### src/rtl/scratch_pad_arbiter.sv
// Round-robin arbiter sharing one single-port scratch-pad SRAM among NumReq requesters.
// Registered SRAM command in stage 1, read response returned in stage 2 (fixed 2-cycle latency).
module scratch_pad_arbiter #(
  parameter int  DWidth = 8,
  parameter int  Depth  = 1024,
  parameter int  NumReq = 2,
  localparam int Index  = $clog2(Depth),
  localparam int PtrW   = (NumReq > 1) ? $clog2(NumReq) : 1
) (
  input  logic                     clk_i,
  input  logic                     rst_i,
  input  logic [NumReq-1:0]        req_valid_i,
  output logic [NumReq-1:0]        req_ready_o,
  input  logic [NumReq-1:0]        req_we_i,
  input  logic [NumReq*Index-1:0]  req_addr_i,
  input  logic [NumReq*DWidth-1:0] req_wdata_i,
  output logic [NumReq-1:0]        rsp_valid_o,
  output logic                     rsp_err_o,
  output logic [DWidth-1:0]        rsp_rdata_o,
  output logic                     sram_csb_o,
  output logic                     sram_web_o,
  output logic                     sram_oeb_o,
  output logic [Index-1:0]         sram_addr_o,
  output logic [DWidth-1:0]        sram_wdata_o,
  input  logic [DWidth-1:0]        sram_rdata_i
);

  function automatic logic [NumReq-1:0] id_to_onehot(input logic [PtrW-1:0] id);
    logic [NumReq-1:0] oh;
    oh     = '0;
    oh[id] = 1'b1;
    return oh;
  endfunction

  logic [PtrW-1:0]   ptr_r;
  logic [PtrW-1:0]   win_s;
  logic [PtrW-1:0]   ptr_nxt_s;
  logic [PtrW:0]     scan_s;
  logic [NumReq-1:0] grant_s;
  logic              found_s;
  logic              sel_we_s;
  logic              in_range_s;
  logic [Index-1:0]  sel_addr_s;
  logic [DWidth-1:0] sel_wdata_s;

  logic              csb_r;
  logic              web_r;
  logic [Index-1:0]  addr_r;
  logic [DWidth-1:0] wdata_r;
  logic              s1_rd_r;
  logic              s1_err_r;
  logic [PtrW-1:0]   s1_id_r;

  logic              oeb_r;
  logic [NumReq-1:0] rsp_valid_r;
  logic              rsp_err_r;

  // Round-robin scan starting at ptr_r; first valid requester wins.
  always_comb begin
    grant_s = '0;
    found_s = 1'b0;
    win_s   = '0;
    scan_s  = '0;
    for (int k = 0; k < NumReq; k++) begin
      scan_s = {1'b0, ptr_r} + (PtrW+1)'(k);
      if (scan_s >= (PtrW+1)'(NumReq)) begin
        scan_s = scan_s - (PtrW+1)'(NumReq);
      end else begin
        scan_s = scan_s;
      end
      if (!found_s && req_valid_i[scan_s[PtrW-1:0]]) begin
        grant_s[scan_s[PtrW-1:0]] = 1'b1;
        win_s                     = scan_s[PtrW-1:0];
        found_s                   = 1'b1;
      end else begin
        found_s = found_s;
      end
    end
  end

  // Winner's command fields, address range check and next pointer.
  always_comb begin
    sel_we_s    = req_we_i[win_s];
    sel_addr_s  = req_addr_i[win_s*Index +: Index];
    sel_wdata_s = req_wdata_i[win_s*DWidth +: DWidth];
    in_range_s  = (32'(sel_addr_s) < 32'(Depth));
    if (win_s == PtrW'(NumReq-1)) begin
      ptr_nxt_s = '0;
    end else begin
      ptr_nxt_s = win_s + PtrW'(1);
    end
  end

  // Pointer advances past the winner only when a handshake happens.
  always_ff @(posedge clk_i or posedge rst_i) begin
    if (rst_i) begin
      ptr_r <= '0;
    end else if (found_s) begin
      ptr_r <= ptr_nxt_s;
    end
  end

  // Stage 1: SRAM command register; out-of-range commands never select the macro.
  always_ff @(posedge clk_i or posedge rst_i) begin
    if (rst_i) begin
      csb_r    <= 1'b1;
      web_r    <= 1'b1;
      addr_r   <= '0;
      wdata_r  <= '0;
      s1_rd_r  <= 1'b0;
      s1_err_r <= 1'b0;
      s1_id_r  <= '0;
    end else begin
      csb_r    <= ~(found_s & in_range_s);
      web_r    <= ~(found_s & in_range_s & sel_we_s);
      if (found_s && in_range_s) begin
        addr_r  <= sel_addr_s;
        wdata_r <= sel_wdata_s;
      end
      s1_rd_r  <= found_s & ~sel_we_s;
      s1_err_r <= ~in_range_s;
      s1_id_r  <= win_s;
    end
  end

  // Stage 2: read response qualifiers and SRAM output enable.
  always_ff @(posedge clk_i or posedge rst_i) begin
    if (rst_i) begin
      oeb_r       <= 1'b1;
      rsp_valid_r <= '0;
      rsp_err_r   <= 1'b0;
    end else begin
      oeb_r       <= ~(s1_rd_r & ~s1_err_r);
      rsp_valid_r <= s1_rd_r ? id_to_onehot(s1_id_r) : '0;
      rsp_err_r   <= s1_rd_r & s1_err_r;
    end
  end

  assign req_ready_o  = grant_s;
  assign sram_csb_o   = csb_r;
  assign sram_web_o   = web_r;
  assign sram_oeb_o   = oeb_r;
  assign sram_addr_o  = addr_r;
  assign sram_wdata_o = wdata_r;
  assign rsp_valid_o  = rsp_valid_r;
  assign rsp_err_o    = rsp_err_r;
  // SRAM data arrives during stage 2, so it is gated rather than registered again.
  assign rsp_rdata_o  = ((|rsp_valid_r) && !rsp_err_r) ? sram_rdata_i : '0;

endmodule

### config.mk
export PLATFORM = asap7
export DESIGN_NAME = scratch_pad_arbiter
export DESIGN_NICKNAME = d
export VERILOG_FILES = /design/src/rtl/scratch_pad_arbiter.sv
export SDC_FILE = /design/constraint.sdc
export NUM_CORES = 1
export LEC_CHECK = 0
export BUFFER_PORTS_ARGS = -buffer_cell BUFx2_ASAP7_75t_R
export CAP_MARGIN = 20
export CORE_MARGIN = 1.5
export CORE_UTILIZATION = 47
export CORNER = TC
export DETAILED_ROUTE_END_ITERATION = 7
export MAX_ROUTING_LAYER = M5
export PLACE_DENSITY = 0.92
export SKIP_CTS_REPAIR_TIMING = 1
export SLEW_MARGIN = 10
export SYNTH_ARGS = -nofsm -noshare
export SYNTH_HDL_FRONTEND = slang
export SYNTH_SLANG_ARGS = --single-unit
export TNS_END_PERCENT = 1
### constraint.sdc
# times in ps, capacitances in fF
create_clock -name clk_i -period 210 [get_ports clk_i]
set_clock_uncertainty 10 [all_clocks]
set_input_delay 42 -clock clk_i [delete_from_list [all_inputs] [get_ports clk_i]]
set_output_delay 42 -clock clk_i [all_outputs]
set_load 0.5 [all_outputs]
# Word-level counts from Yosys, hierarchy flattened

Index checks and enable logic that the tools add are counted.

$lt $le $gt $ge: 9
Shift operators: 2
Reductions and logical operators: 6
$add $sub $neg: 4
Multipliers: 1
Muxes and demuxes: 23
Bitwise gates (word level): 7

Operators with widths:

| cell                  | count |
|---|---|
| $shiftx A20 B6 Y10    | 1 |
| $mux W1               | 16 |
| $shiftx A16 B5 Y8     | 1 |
| $lt A1 B2 Y1 const B  | 4 |
| $mux W8               | 1 |
| $mux W2               | 3 |
| $logic_and A1 B1 Y1   | 4 |
| $mul A1 B3 Y4 const B | 1 |
| $not A1 Y1            | 4 |
| $demux W1 S1          | 3 |
| $ge A1 B1 Y1 const B  | 3 |
| $add A1 B1 Y2 const B | 1 |
| $and A1 B1 Y1         | 2 |
| $ge A1 B2 Y1 const B  | 1 |
| $ge A2 B2 Y1 const B  | 1 |
| $or A2 B2 Y2          | 1 |
| $reduce_or A2 Y1      | 1 |
| $sub A1 B1 Y1 const B | 2 |
| $add A1 B1 Y1 const B | 1 |
| $logic_not A1 Y1      | 1 |

Register bits after elaboration: 26
Bits of input ports: 50
Word-level logic and storage cells: 61
Output and inout port bits: 34

# Longest topological paths before layout

Gate-level depths: netlist of the first run.

Depth in word-level cells: 12
Depth in mapped cells: 4
Depth with buffers taken out: 3

# Least setup slack after synthesis of the first run

OpenSTA, ideal clock, no wires.

Path type: flip-flop to output port
Start point: register ptr_r
End point: output port req_ready_o[1]
Required time: 158.0 ps
Buffers on the path: 2
Cell stages (with the launch flop): 5
Slack: 26.3 ps
Data arrival time: 131.7 ps
Cell sequence: DFFASRHQNx1 > INVx1 > OA21x2 > BUFx3 > BUFx2

Longest elaborated chain between the ends: 9
Elaborated cells on any way between the ends: 27
Those cells by class: add/sub (3); order compare (6); mux (13); bitwise (1); reduce/logical (4)

RTL lines:

| element                                                              | line   | text |
|---|---|---|
| start, declared                                                      | 35     | `logic [PtrW-1:0] ptr_r;` |
| start signal, assigned                                               | 99     | `ptr_r <= ptr_nxt_s;` |
| $add A1 B1 Y2, or another cell as far along                          | 65     | `scan_s = {1'b0, ptr_r} + (PtrW+1)'(k);` |
| $ge A2 B2 Y1, or another cell as far along                           | 66     | `if (scan_s >= (PtrW+1)'(NumReq)) begin` |
| $mux W1, or another cell as far along                                | 66     |  |
| $lt A1 B2 Y1 (not written as such), or another cell as far along     | 72     | `grant_s[scan_s[PtrW-1:0]] = 1'b1;` |
| $logic_and A1 B1 Y1 (not written as such) or $mux W1 (tied branches) | 72     |  |
| $mux W1 (not written as such) or $demux W1 S1 (tied branches)        | 72     |  |
| $demux W1 S1 or $mux W2 (tied branches)                              | 72, 71 |  |
| $or A2 B2 Y2 (no source line)                                        | --     |  |
| $mux W2 (*)                                                          | 71     | `if (!found_s && req_valid_i[scan_s[PtrW-1:0]]) begin` |
| end, declared                                                        | 13     | `output logic [NumReq-1:0] req_ready_o,` |

Mark *: on every way between the ends. The rest lies on a longest branch, timed or not. The select of a mux whose other input is x is not followed.

# Worst setup path after layout of the first run

Start point: register rsp_valid_r[0] (netlist: rsp_valid_o[0])
End point: output port rsp_rdata_o[0]

Longest elaborated chain between the ends: 2

RTL lines:

| element                | line | text |
|---|---|---|
| start, declared        | 55   | `logic [NumReq-1:0] rsp_valid_r;` |
| start signal, assigned | 134  | `rsp_valid_r <= s1_rd_r ? id_to_onehot(s1_id_r) : '0;` |
| $reduce_or A2 Y1       | 148  | `assign rsp_rdata_o = ((\|rsp_valid_r) && !rsp_err_r) ? sram_rdata_i : '0;` |
| $mux W8                | 148  |  |
| end, declared          | 19   | `output logic [DWidth-1:0] rsp_rdata_o,` |

No other way between the ends.

==> metrics.txt, run 1 <==
CTS tree=built; routed len/inst=1.66 um; worst stage delay on the critical path=76 ps; Clock Latency Late Sink=49 ps; Peak VDD IR=3090 uV; initial core utilization=0.491; antenna cell count=0; Power Total=0.334 mW; startpoint types=flip-flop; Reg2Reg Setup Slack=15 ps; Worst Tran Pin Value=84.9 ps; DRC=0; I/O pin cnt=84; Non-Filler Instances=330; initial DRC count=120; Post-synth top flop=DFFASRHQNx1; failing checks=negative setup slack; Cells after DPL=311; final setup vio count=12; largest net degree at the start of global routing=22; RSZ-0062 raised after global routing=yes; M3 Track Usage GR=0.116; Crit path buffers/inverters=1; CP Data Required Time=158 ps; global route overflow=0; Core Rows=24; Pleak=22.1 nW; DRT Pass-1 Iters=4; # Max-Cap Violations=0; Setup CP Type=flip-flop to output pin; RR Startpoint=ptr_r; Setup crit start=rsp_valid_o[0]; global-route wire length before repair=820 um; die area=94.7 sq um; critical path's top delay family=flip-flops; Vias=1843; pwr dens=10700 nW/um^2; Total Routing Usage GR=0.0866; Max Slew Vio Count=0; # clock sinks=26; Yosys warning total=1; PortBufs=82; status=finished with violations; M2 global-route usage=0.149; final WL=548 um; vias in the first global route=1723; post-place setup slack=3.51 ps; H-tree depth=1; sequential area share after synthesis=0.463; Synth Register Bits=26; max frequency=4.06 GHz; Reg area=9.86 sq um; worst r2r path cells=4; Vias/cell=5.58; synthesis-to-finish area growth=47.1%; CTS max path bufs=2; NumNets Final=334; Post-synth ARST share=1.00; post-route minimum period=246 ps; Yosys top cell area share=0.463; R2R Path End=sram_web_o; synth cell count leaders=45 x AND2x2, 28 x INVx1, 26 x DFFASRHQNx1, 18 x AO21x1, 18 x AO221x1; core area=43.4 sq um; Synth area leaders=DFFASRHQNx1 46%, AND2x2 18%, AO221x1 12%; setup ws final=-36.4 ps; Critical path destination=rsp_rdata_o[0]; dpl hpwl=443 um; M4 Usage GRT=0.0289; layout cell share with drive strength beyond 1=0.567; Post-DRT Antenna Nets=0; CP Capture Type=output pin; Slew headroom=0.735; Worst-path clk slew=43 ps; setup TNS=-351 ps; Yosys cell types=17; Levels on crit path=3; routability cong.=0.562; CP cell instances=NAND2x2 -> AND2x2 -> BUFx3; Slowest cell on crit path=DFFASRHQNx1; Most Used Layer, Global Route=M2; top-count cell post-synth=AND2x2; hold_ws=1.78 ps; CTS root buffer=BUFx2; crit-path max FO=8; Post-Syn Instances=159; Fillers=200; Die Width=9.73 um; Cell Area, Synth=21.3 sq um; CTS Buf Count=3; final worst path period share=1.17; crit path DAT=194 ps; final hold violations=0; Synth area leader=DFFASRHQNx1; synthesized area per cell=0.134 sq um; Hold Path Class=input port to flip-flop; DIE HEIGHT=9.73 um; area of the multi-input gates=9.11 sq um
==> sequential cells by signal, summed over array words and instances (netlist names) <==
| register | cells |
|---|---|
| rsp_valid_o | 2 |
| sram_csb_o | 1 |
| sram_web_o | 1 |
| sram_oeb_o | 1 |
| s1_rd_r | 1 |
| s1_id_r | 1 |
| ptr_r | 1 |
| sram_addr_o | 10 |
| sram_wdata_o | 8 |
==> layer usage <==
| layer | vias up | wire length, um |
|---|---|---|
| M7 | - | 0 |
| M6 | 0 | 0 |
| M5 | 0 | 41 |
| M4 | 40 | 67 |
| M3 | 144 | 237 |
| M2 | 926 | 202 |
| M1 | 733 | - |
==> stage by stage <==
step | area (sq um) | utilization
5_1_grt | 31.3 | 0.722
3_5_place_dp | 29.7 | 0.684
2_1_floorplan | 22.4 | -
4_1_cts | 29.9 | 0.690
3_3_place_gp | 29.7 | 0.684
6_report | 31.3 | 0.722
==> worst min path at each step <==
stage                   from              to  slack (ps)  depth (start not counted)
2_1_floorplan    req_we_i[0]      sram_web_o          29                          1
3_3_place_gp         s1_rd_r      sram_oeb_o          41                          0
3_5_place_dp         s1_rd_r      sram_oeb_o          41                          0
4_1_cts          req_we_i[0]      sram_web_o         -13                          2
5_1_grt        req_addr_i[4]  sram_addr_o[4]         0.2                          2
6_report         req_we_i[1]         s1_rd_r           2                          3
==> cells in the final DEF, fill, tap and decap left out <==
cell type,count
BUFx2,89
AND2x2,45
INVx1,28
DFFASRHQNx1,26
TIEHIx1,26
AO21x1,18
AO221x1,18
BUFx3,17
OA21x2,3
BUFx6f,3
NOR2x1,2
INVx2,1
INVx3,1
NAND2x1,1
NAND2x2,1
AOI22x1,1
AO32x1,1
TIELOx1,1
==> worst min-delay path, cell delays in order <==
cell    delay (ps)
BUFx2           16
INVx1            7
AO32x1          19
==> final cells by class <==
class / count / share of cell area
multi-input combinational: 90 / 0.291
sequential: 26 / 0.315
clock buffer: 3 / 0.00698
tap: 48 / 0.0447
timing repair buffer: 106 / 0.262
inverter: 30 / 0.0433
tie: 27 / 0.0377
==> power breakdown <==
| part | switching [mW] | internal, mW |
|---|---|---|
| clock network | 0.0403 | 0.0150 |
| registers | 0.00720 | 0.139 |
| logic | 0.0556 | 0.0769 |
| total | 0.103 | 0.231 |
==> cell families (layout without fill, tap and decap cells) <==
group                  count (synthesis)  after routing  synth area share
DFF                                   26             26             0.463
buffers and inverters                 41            139             0.108
and+or+nand+nor                       49             49             0.201
other                                  2             27           0.00411
AOI/OAI and AO/OA                     41             41             0.224
(Power assumes the default switching activity.)
==> run 2, diff against run 1 <==
Settings changed: BUFFER_PORTS_ARGS -buffer_cell BUFx2_ASAP7_75t_R to -buffer_cell BUFx3_ASAP7_75t_R.
==> metrics.txt, run 2 (synthesis gave the netlist of run 1 again) <==
Crit path buffers/inverters=1 (unchanged); antenna cell count=0 (unchanged); # Max-Cap Violations=0 (unchanged); final WL=537 um (-2.0%); Die Width=9.73 um (unchanged); DIE HEIGHT=9.73 um (unchanged); CP Capture Type=output pin; Vias=1849 (+0.33%); H-tree depth=1 (unchanged); startpoint types=flip-flop; Pleak=24.7 nW (+12%); critical path's top delay family=flip-flops; pwr dens=10600 nW/um^2 (-0.18%); CTS Buf Count=3 (unchanged); Core Rows=24 (unchanged); core area=43.4 sq um (unchanged); crit-path max FO=8 (unchanged); WHS Endpoint=s1_rd_r; Peak VDD IR=3010 uV (-2.6%); design area=32.6 sq um (+4.0%); Largest register FFs=10 (unchanged); worst stage delay on the critical path=76 ps (about the same); max frequency=4.10 GHz (+0.96%); Max Slew Vio Count=0 (unchanged); Setup CP Type=flip-flop to output pin; Clock Latency Late Sink=48 ps (about the same); Worst-path clk slew=40 ps (-2 ps); Post-DRT Antenna Nets=0 (unchanged); Reg2Reg Setup Slack=13 ps (-2 ps); crit path DAT=192 ps (-2 ps); Hold Path Class=input port to flip-flop; final worst path period share=1.16 (-0.0112); CP cell instances=NAND2x2 -> AND2x2 -> BUFx3; CTS tree=built; layout cell share with drive strength beyond 1=0.572 (+0.00455); PortBufs=82 (unchanged); Slew headroom=0.595 (-0.139); CP Data Required Time=158 ps (about the same); Power Total=0.347 mW (+3.8%); CTS root buffer=BUFx2; HP Start=req_we_i[1]; global-route wire length before repair=821 um (+0.12%); Setup crit start=rsp_valid_o[0]; initial core utilization=0.491 (unchanged); hold_ws=-0.367 ps (-2.15 ps); failing checks=negative hold slack, negative setup slack; routability cong.=0.560 (-0.36%); commonest non-fill, non-tap cells in the layout=87 x BUFx3, 45 x AND2x2, 28 x INVx1; die area=94.7 sq um (unchanged); post-route minimum period=244 ps (-2.35 ps); largest net degree at the start of global routing=22 (unchanged); DRC=0 (unchanged); Slowest cell on crit path=DFFASRHQNx1; worst r2r path cells=4 (unchanged); vias in the first global route=1755 (+1.9%); status=finished with violations; R2R Path End=sram_web_o; RSZ-0062 raised after global routing=yes; I/O pin cnt=84 (unchanged); Worst Tran Pin Value=129 ps (+44.6 ps); placed cell area=30.9 sq um (+4.0%); CTS max path bufs=2 (unchanged); NumNets Final=337 (+0.90%); global route overflow=0 (unchanged); Hold Path Stages=3 (unchanged); Total Routing Usage GR=0.0863 (-0.000316); Vias/cell=5.55 (-0.58%); dpl hpwl=435 um (-1.8%); routed len/inst=1.61 um (-2.9%); initial DRC count=31 (-74%); final setup vio count=11 (-1); most common cell after layout, fill and taps aside=BUFx3; setup ws final=-34.0 ps (+2.35 ps); synthesis-to-finish area growth=52.9%; # clock sinks=26 (unchanged); Fillers=223 (+12%); final hold violations=1 (+1); RR Startpoint=ptr_r; DRT Pass-1 Iters=4 (unchanged)
[run 2: cell types whose count changed in the layout (fill, tap and decap cells not counted), sizes merged]
cell	change
BUF	+3
[run 2: cell type report]
class / instances / area (sq um) / area share
Sequential cell: 26 / 9.86 / 0.303
Timing Repair Buffer: 109 / 9.43 / 0.290
Multi-Input combinational cell: 90 / 9.11 / 0.280
Tap cell: 48 / 1.40 / 0.0430
Inverter: 30 / 1.36 / 0.0416
Tie cell: 27 / 1.18 / 0.0363
Clock buffer: 3 / 0.219 / 0.00672
[run 2: power breakdown]
group | total (mW) | internal [mW] | switching, mW
clock | 0.0558 | 0.0150 | 0.0407
combinational | 0.145 | 0.0885 | 0.0562
sequential | 0.146 | 0.139 | 0.00721
total | 0.347 | 0.242 | 0.104
[run 2: worst max-delay path by stage]
stage                     end  slack (ps)  depth (start not counted)
6_report       rsp_rdata_o[0]         -34                          3
5_1_grt        rsp_rdata_o[0]         -42                          3
4_1_cts        rsp_rdata_o[0]         -43                          3
3_5_place_dp   sram_addr_o[2]          14                          5
3_3_place_gp   sram_addr_o[9]          17                          5
2_1_floorplan  req_ready_o[1]          26                          4
[run 2: per-layer routing]
| layer | part of all wire | vias up | wire length (um) | global-route usage |
|---|---|---|---|---|
| M7 | 0 | - | 0 | - |
| M6 | 0 | 0 | 0 | - |
| M5 | 0.060 | 0 | 32 | 0.0304 |
| M4 | 0.13 | 30 | 70 | 0.0352 |
| M3 | 0.42 | 162 | 228 | 0.114 |
| M2 | 0.38 | 918 | 205 | 0.148 |
| M1 | - | 739 | - | - |
[run 2: metrics by stage]
step	worst slack (ps)	setup TNS, ps	utilization	std cells
2_1_floorplan	26.3	0	-	184
3_3_place_gp	17.4	0	0.712	311
3_5_place_dp	13.6	0	0.712	311
4_1_cts	-43.3	-408	0.717	314
5_1_grt	-42.3	-422	0.750	333
6_report	-34.0	-331	0.750	333
[run 2: worst min-delay path: stages]
cell	delay [ps]
BUFx3	14
INVx1	6
AO32x1	18
